`src/rtl/btb_update_queue.sv`:
```
// btb_update_queue: small FIFO of resolved taken-branch outcomes that drains
// one entry per cycle into the BTB write port. A push whose PC matches a
// queued entry (ignoring bit 0) overwrites that entry's target in place, so
// the BTB never receives a stale target.
// Optional macro BTB_UPQ_BYPASS_EN: when the queue is empty, a push is
// offered to the BTB in the same cycle and is not stored if it is accepted.
module btb_update_queue #(
  parameter int DEPTH = 4
) (
  input  logic                       clk,
  input  logic                       reset,
  input  logic                       res_valid,
  input  logic                       res_taken,
  input  logic [15:0]                res_pc,
  input  logic [15:0]                res_target,
  input  logic                       upd_ready,
  output logic                       upd_valid,
  output logic [15:0]                upd_pc,
  output logic [15:0]                upd_target,
  output logic [$clog2(DEPTH):0]     count,
  output logic                       full,
  output logic                       drop
);

  localparam int AW = $clog2(DEPTH);
  localparam int CW = AW + 1;

  logic [DEPTH-1:0]        valid_q, valid_d;
  logic [DEPTH-1:0][15:0]  pc_q, pc_d;
  logic [DEPTH-1:0][15:0]  tgt_q, tgt_d;
  logic [AW-1:0]           head_q, head_d;
  logic [AW-1:0]           tail_q, tail_d;
  logic [CW-1:0]           count_q, count_d;
  logic                    drop_q, drop_d;

  logic          push, q_valid, q_full, pop;
  logic          match_hit, coalesce, append, do_write, byp_take;
  logic [AW-1:0] match_idx;

  assign push    = res_valid & res_taken;
  assign q_valid = (count_q != '0);
  assign q_full  = (count_q == CW'(DEPTH));
  assign pop     = q_valid & upd_ready;

`ifdef BTB_UPQ_BYPASS_EN
  logic byp;
  assign byp        = push & ~q_valid;
  assign byp_take   = byp & upd_ready;
  assign upd_valid  = q_valid | byp;
  assign upd_pc     = byp ? res_pc     : pc_q[head_q];
  assign upd_target = byp ? res_target : tgt_q[head_q];
`else
  assign byp_take   = 1'b0;
  assign upd_valid  = q_valid;
  assign upd_pc     = pc_q[head_q];
  assign upd_target = tgt_q[head_q];
`endif

  assign count = count_q;
  assign full  = q_full;
  assign drop  = drop_q;

  // Find the (at most one) queued entry with the same branch tag as the push.
  always_comb begin
    match_hit = 1'b0;
    match_idx = '0;
    for (int i = 0; i < DEPTH; i++) begin
      if (valid_q[i] && (pc_q[i][15:1] == res_pc[15:1])) begin
        match_hit = 1'b1;
        match_idx = AW'(i);
      end
    end
  end

  // A match on the head that is leaving this cycle must be re-appended,
  // otherwise the newer target would be lost with the popped entry.
  assign coalesce = push & match_hit & ~((match_idx == head_q) & pop);
  assign append   = push & ~coalesce;
  assign do_write = append & (~q_full | pop) & ~byp_take;

  // Next-state: coalesce overwrite, pop, then tail write (write wins when
  // a full queue pops and pushes into the slot just vacated).
  always_comb begin
    valid_d = valid_q;
    pc_d    = pc_q;
    tgt_d   = tgt_q;
    head_d  = head_q;
    tail_d  = tail_q;
    drop_d  = append & q_full & ~pop;
    if (coalesce) begin
      tgt_d[match_idx] = res_target;
    end
    if (pop) begin
      valid_d[head_q] = 1'b0;
      head_d          = head_q + AW'(1);
    end
    if (do_write) begin
      valid_d[tail_q] = 1'b1;
      pc_d[tail_q]    = res_pc;
      tgt_d[tail_q]   = res_target;
      tail_d          = tail_q + AW'(1);
    end
    count_d = count_q + CW'(do_write) - CW'(pop);
  end

  // State register with synchronous reset.
  always_ff @(posedge clk) begin
    if (reset) begin
      valid_q <= '0;
      pc_q    <= '0;
      tgt_q   <= '0;
      head_q  <= '0;
      tail_q  <= '0;
      count_q <= '0;
      drop_q  <= 1'b0;
    end else begin
      valid_q <= valid_d;
      pc_q    <= pc_d;
      tgt_q   <= tgt_d;
      head_q  <= head_d;
      tail_q  <= tail_d;
      count_q <= count_d;
      drop_q  <= drop_d;
    end
  end

endmodule
```
`config.mk`:
```
export PLATFORM = asap7
export DESIGN_NAME = btb_update_queue
export DESIGN_NICKNAME = d
export VERILOG_FILES = /design/src/rtl/btb_update_queue.sv
export SDC_FILE = /design/constraint.sdc
export NUM_CORES = 1
export LEC_CHECK = 0
export BUFFER_PORTS_ARGS = -buffer_cell BUFx2_ASAP7_75t_R
export CAP_MARGIN = 20
export CORE_ASPECT_RATIO = 1.2
export CORE_MARGIN = 2.5
export CORE_UTILIZATION = 46
export CORNER = TC
export CTS_BUF_LIST = BUFx8_ASAP7_75t_R
export DETAILED_ROUTE_END_ITERATION = 7
export GPL_ROUTABILITY_DRIVEN = 0
export PLACE_DENSITY_LB_ADDON = 0.05
export SYNTH_ARGS = -nofsm -noshare
export SYNTH_HDL_FRONTEND = slang
export SYNTH_SLANG_ARGS = --single-unit
```
`constraint.sdc`:
```
# times in ps, capacitances in fF
create_clock -name clk -period 1001 [get_ports clk]
set_input_delay 0 -clock clk [delete_from_list [all_inputs] [get_ports clk]]
set_output_delay 0 -clock clk [all_outputs]
set_load 2 [all_outputs]
```
# == Yosys cells after proc, flatten, opt, wreduce, memory -nomap -nowiden ==
# Cells that the tools add are included.
# totals
word_cells,80
n_memories,0
register_bits,140
ram_bits,0
mem_bits_ro,0
latch_bits,0
# op_classes
n_eq_ne,6
n_shift,0
bitwise,17
n_addsub,4
mux,26
reduce_logical,8
n_div,0
mul,0
order_cmp,6
# ops
cell,count
$bwmux W64,3
$mux W64,2
$bmux W16 S2,2
$demux W16 S2,2
$mux W16,4
$eq A15 B15 Y1,4
$and A1 B1 Y1,9
$lt A2 B3 Y1 const B,3
$mux W4,2
$logic_and A1 B1 Y1,7
$mux W1,7
$ge A2 B1 Y1 const B,3
$add A2 B1 Y2 const B,2
$and A4 B4 Y4,1
$demux W1 S2,2
$mux W2,2
$not A1 Y1,4
$not A4 Y4,1
$or A4 B4 Y4,1
$add A3 B1 Y3,1
$eq A3 B3 Y1 const B,1
$reduce_bool A3 Y1,1
$sub A3 B1 Y3,1
$eq A2 B2 Y1,1
$or A1 B1 Y1,1

# == Depth between registers and ports, before layout ==
# logic_depth
ltp_word,14
ltp_mapped,15

# == Least setup slack after synthesis ==
# OpenSTA, ideal clock, no wires.
# synth_path
path_kind,flip-flop to flip-flop
startpoint,register pc_q[6] (netlist name)
endpoint,register count_q[2] (netlist: count[2])
t_arrival_ps,446.0
period_less_slack_ps,463.1
stages_incl_launch_ff,14
setup_ps,17.2
slack_ps,537.9
n_path_buf,0
path_cell_list,DFFHQNx1 -> XNOR2x2 -> OR4x1 -> OR4x1 -> OA33x2 -> OA21x2 -> OA21x2 -> NOR2x1 -> NOR2x1 -> OR2x2 -> FAx1 -> XNOR2x2 -> XNOR2x2 -> AND2x2
# synth_via
elab_chain_len,13
# synth_rtl
element,line_no,rtl
"start, declared",29,"logic [DEPTH-1:0][15:0] pc_q, pc_d;"
"start signal, assigned",118,pc_q <= pc_d;
$eq A15 B15 Y1,68,if (valid_q[i] && (pc_q[i][15:1] == res_pc[15:1])) begin
$logic_and A1 B1 Y1,68,
$mux W1 (4 in series),68,
$and A1 B1 Y1 (2 in series),77,assign coalesce = push & match_hit & ~((match_idx == head_q) & pop);
$not A1 Y1,78,assign append = push & ~coalesce;
$and A1 B1 Y1,78,
$and A1 B1 Y1,79,assign do_write = append & (~q_full | pop) & ~byp_take;
$add A3 B1 Y3,103,count_d = count_q + CW'(do_write) - CW'(pop);
$sub A3 B1 Y3,103,
"end signal, assigned",122,count_q <= count_d;
"end, declared",33,"logic [CW-1:0] count_q, count_d;"
# Every way passes these cells.
# A chain may end at the register's enable or synchronous reset.

# == Worst setup path after layout ==
# layout_path
startpoint,register head_q[0]
endpoint,register tgt_q[61] (netlist name)
# layout_via
elab_chain_len,8
# layout_rtl
element,line_no,rtl
"start, declared",31,"logic [AW-1:0] head_q, head_d;"
"start signal, assigned",112,head_q <= '0;
"start signal, assigned",120,head_q <= head_d;
$eq A2 B2 Y1 *,77,
$and A1 B1 Y1 *,77,
$not A1 Y1 *,77,
$and A1 B1 Y1 *,77,
$not A1 Y1,78,
$and A1 B1 Y1,78,
$and A1 B1 Y1,79,
$mux W64 *,97,if (do_write) begin
"end signal, assigned",119,tgt_q <= tgt_d;
"end, declared",30,"logic [DEPTH-1:0][15:0] tgt_q, tgt_d;"
# Mark *: on every way between the ends. The rest lies on a longest branch, timed or not.

==> impl_metrics.json <==
{
  "status": "completed",
  "setup_viol": 0,
  "synth_area_um2": 124,
  "worst_slack_ps": 413,
  "slew_headroom_pct": 25.1,
  "cts_setup_buffers": 0,
  "final_cell_mix": "OA211x2, NAND2x1, DFFHQNx1, BUFx2, INVx1",
  "fill_cells": 1379,
  "synth.avg_cell_area_um2": 0.132,
  "maxCapViolCount": 0,
  "mostFrequentLayoutCell": "OA211x2",
  "vdd_drop_max_mv": 1.08,
  "synth_top_area_share_pct": 33.0,
  "drive_gt1_share_pct": 44.6,
  "max_stage_delay_ps": 108,
  "drt_wl_total_um": 3050,
  "rsz0062_at_grt": "no",
  "drt_iter0_markers": 281,
  "cts_made_buffers": 17,
  "die_y_um": 23.0,
  "async_flop_share_pct": 0,
  "start_util_pct": 47.4,
  "vias": 8933,
  "worst_path_max_delay_cell": "DFFHQNx3",
  "slew_viol_final": 0,
  "pre_cts_ws_ps": 430,
  "clock_latency_ps": 65,
  "synth.top_cells.by_area": "DFFHQNx1, OA211x2, NAND2x1",
  "hold_ws_ps": 1.75,
  "die_area_um2": 459,
  "crit_required_ps": 1058,
  "core_um2": 262,
  "die_w_um": 20.0,
  "io_buffers": 74,
  "dp.cells": 1063,
  "cts_tree": "done",
  "grt_max_degree": 91,
  "synthCells": 940,
  "yosysSeqAreaShare_pct": 33.0,
  "postRouteAntennaNets": 0,
  "critPathKind": "reg2reg",
  "routed_via_density": 7.76,
  "finClkSkew_ps": 4.42,
  "synthToLayoutAreaGrowth_pct": 7.03,
  "ioPinCount": 75,
  "synth-seq-cells": 140,
  "cts.sinks": 140,
  "finalCritPeriodShare_pct": 58.7,
  "cts.clk_slew.worst_paths_ps": 16,
  "cp.arrival_ps": 644,
  "drc": 0,
  "routed_wire_length_per_instance_um": 2.65,
  "final_util_pct": 50.7,
  "nNetsFinal": 1046,
  "htreeDepth": 4,
  "path_max_fanout": 69,
  "yosys_warnings": 1,
  "grt_first_pass_wirelength_um": 4640,
  "critPathLaunchType": "register",
  "row_count": 65,
  "clockRootBuffer": "BUFx8",
  "yosys.cell_types.count": 41,
  "setup_tns_ps": 0,
  "dr.pass1.iters": 4,
  "grt_pass1_vias": 8412,
  "max_slew.worst_pin.slew_ps": 240,
  "hold_violations": 0,
  "yosys.area.top_type": "DFFHQNx1",
  "syn_nets": 978,
  "worstSetupEndpointType": "register",
  "final.min_clock_period_ps": 588,
  "cts.path.max_buffers": 2,
  "crit_chain": "BUFx3, AND3x1, OA211x2, OAI21x1, AOI211x1, AND3x1, NOR2x2, OA211x2",
  "antenna_cells": 0,
  "grt_overflow": 0,
  "p_leak_nw": 124,
  "hold_class": "in2reg",
  "cts_resized": 0,
  "max_freq_mhz": 1700,
  "grtUsageTotal_pct": 7.85,
  "dp_hpwl_um": 2080,
  "powerDensity_nw_per_um2": 3630,
  "final_cell_count_no_fill": 1151,
  "synth_flop_cell": "DFFHQNx1"
}
-- registers in the layout, summed over array words and instances, names as in the netlist --
signal   flops
valid_q      4
pc_q        64
head_q       2
tgt_q       64
tail_q       2
drop         1
count        3
-- synthesized netlist by cell type (all sizes together) (5+ instances only) --
cell type  count
OA211        149
DFFHQN       140
NAND2        139
BUF           89
INV           60
AO21          43
OR2           42
OAI21         35
XNOR2         31
OR3           29
NOR2          25
OA21          23
AND2          21
AOI211        19
OR4           19
XOR2          14
AND3          11
AND4           9
AOI21          6
OR5            6
OAI22          5
-- report_power, final --
group          switching (W)  leakage, nW  internal [W]
Combinational      0.0000807         87.2     0.0000631
Clock              0.0000670         5.72     0.0000719
Sequential         0.0000166         31.0      0.000182
-- worst paths after layout --
path / startpoint / end / slack, ps / cells after the start
max: head_q[0] / tgt_q[61] / 413 / 8
min: reset / valid_q[2] / 2 / 3
max reg2reg: head_q[0] / tgt_q[61] / 413 / 8
min reg2reg: tgt_q[17] / tgt_q[17] / 57 / 1
-- cells by family (layout without fill, tap and decap cells) --
logic type	count (synthesis)	count (layout)	share of synthesized area, %
flip-flops	140	140	33.0
buffers and inverters	149	230	9.96
adder cells (fa/ha/maj)	1	1	0.165
XOR/XNOR	45	45	5.87
AO/OA/AOI/OAI	295	295	28.1
AND/OR/NAND/NOR	310	310	23.0
-- per-stage QoR --
step	area (um2)	total power, W
floorplan	124	0.000320
global placement	124	0.000345
detailed placement	124	0.000346
global route	133	0.000496
CTS	133	0.000484
finish	133	0.000481
-- worst max-delay path, delay by kind of cell (launching register included) --
kind | cells | cell delay, ps
AO/OA/AOI/OAI | 4 | 127
buffers and inverters | 1 | 103
flip-flops | 1 | 108
AND/OR/NAND/NOR | 3 | 207
-- routing by layer --
metal	wire [um]	global-route usage, %
M2	1140	16.0
M3	1620	17.4
M4	231	2.47
M5	63	1.73
M6	0	0
M7	0	0
-- cell type report --
cell class	instances	area, um2	area share (%)
inverters	60	2.65	2.00
well taps	130	3.79	2.86
clock buffers	20	3.50	2.64
multi-input cells	651	70.7	53.3
repair buffers	138	10.2	7.68
clock inverters	12	0.889	0.671
flip-flops and latches	140	40.9	30.8
-- timing repair --
item | 4_1_cts | 5_1_grt
endpoints found under the hold margin | 133 | 2
setup endpoints to repair | 0 | 0
hold buffers | 55 | 1
No activity file was read; power rests on OpenSTA's default activity.
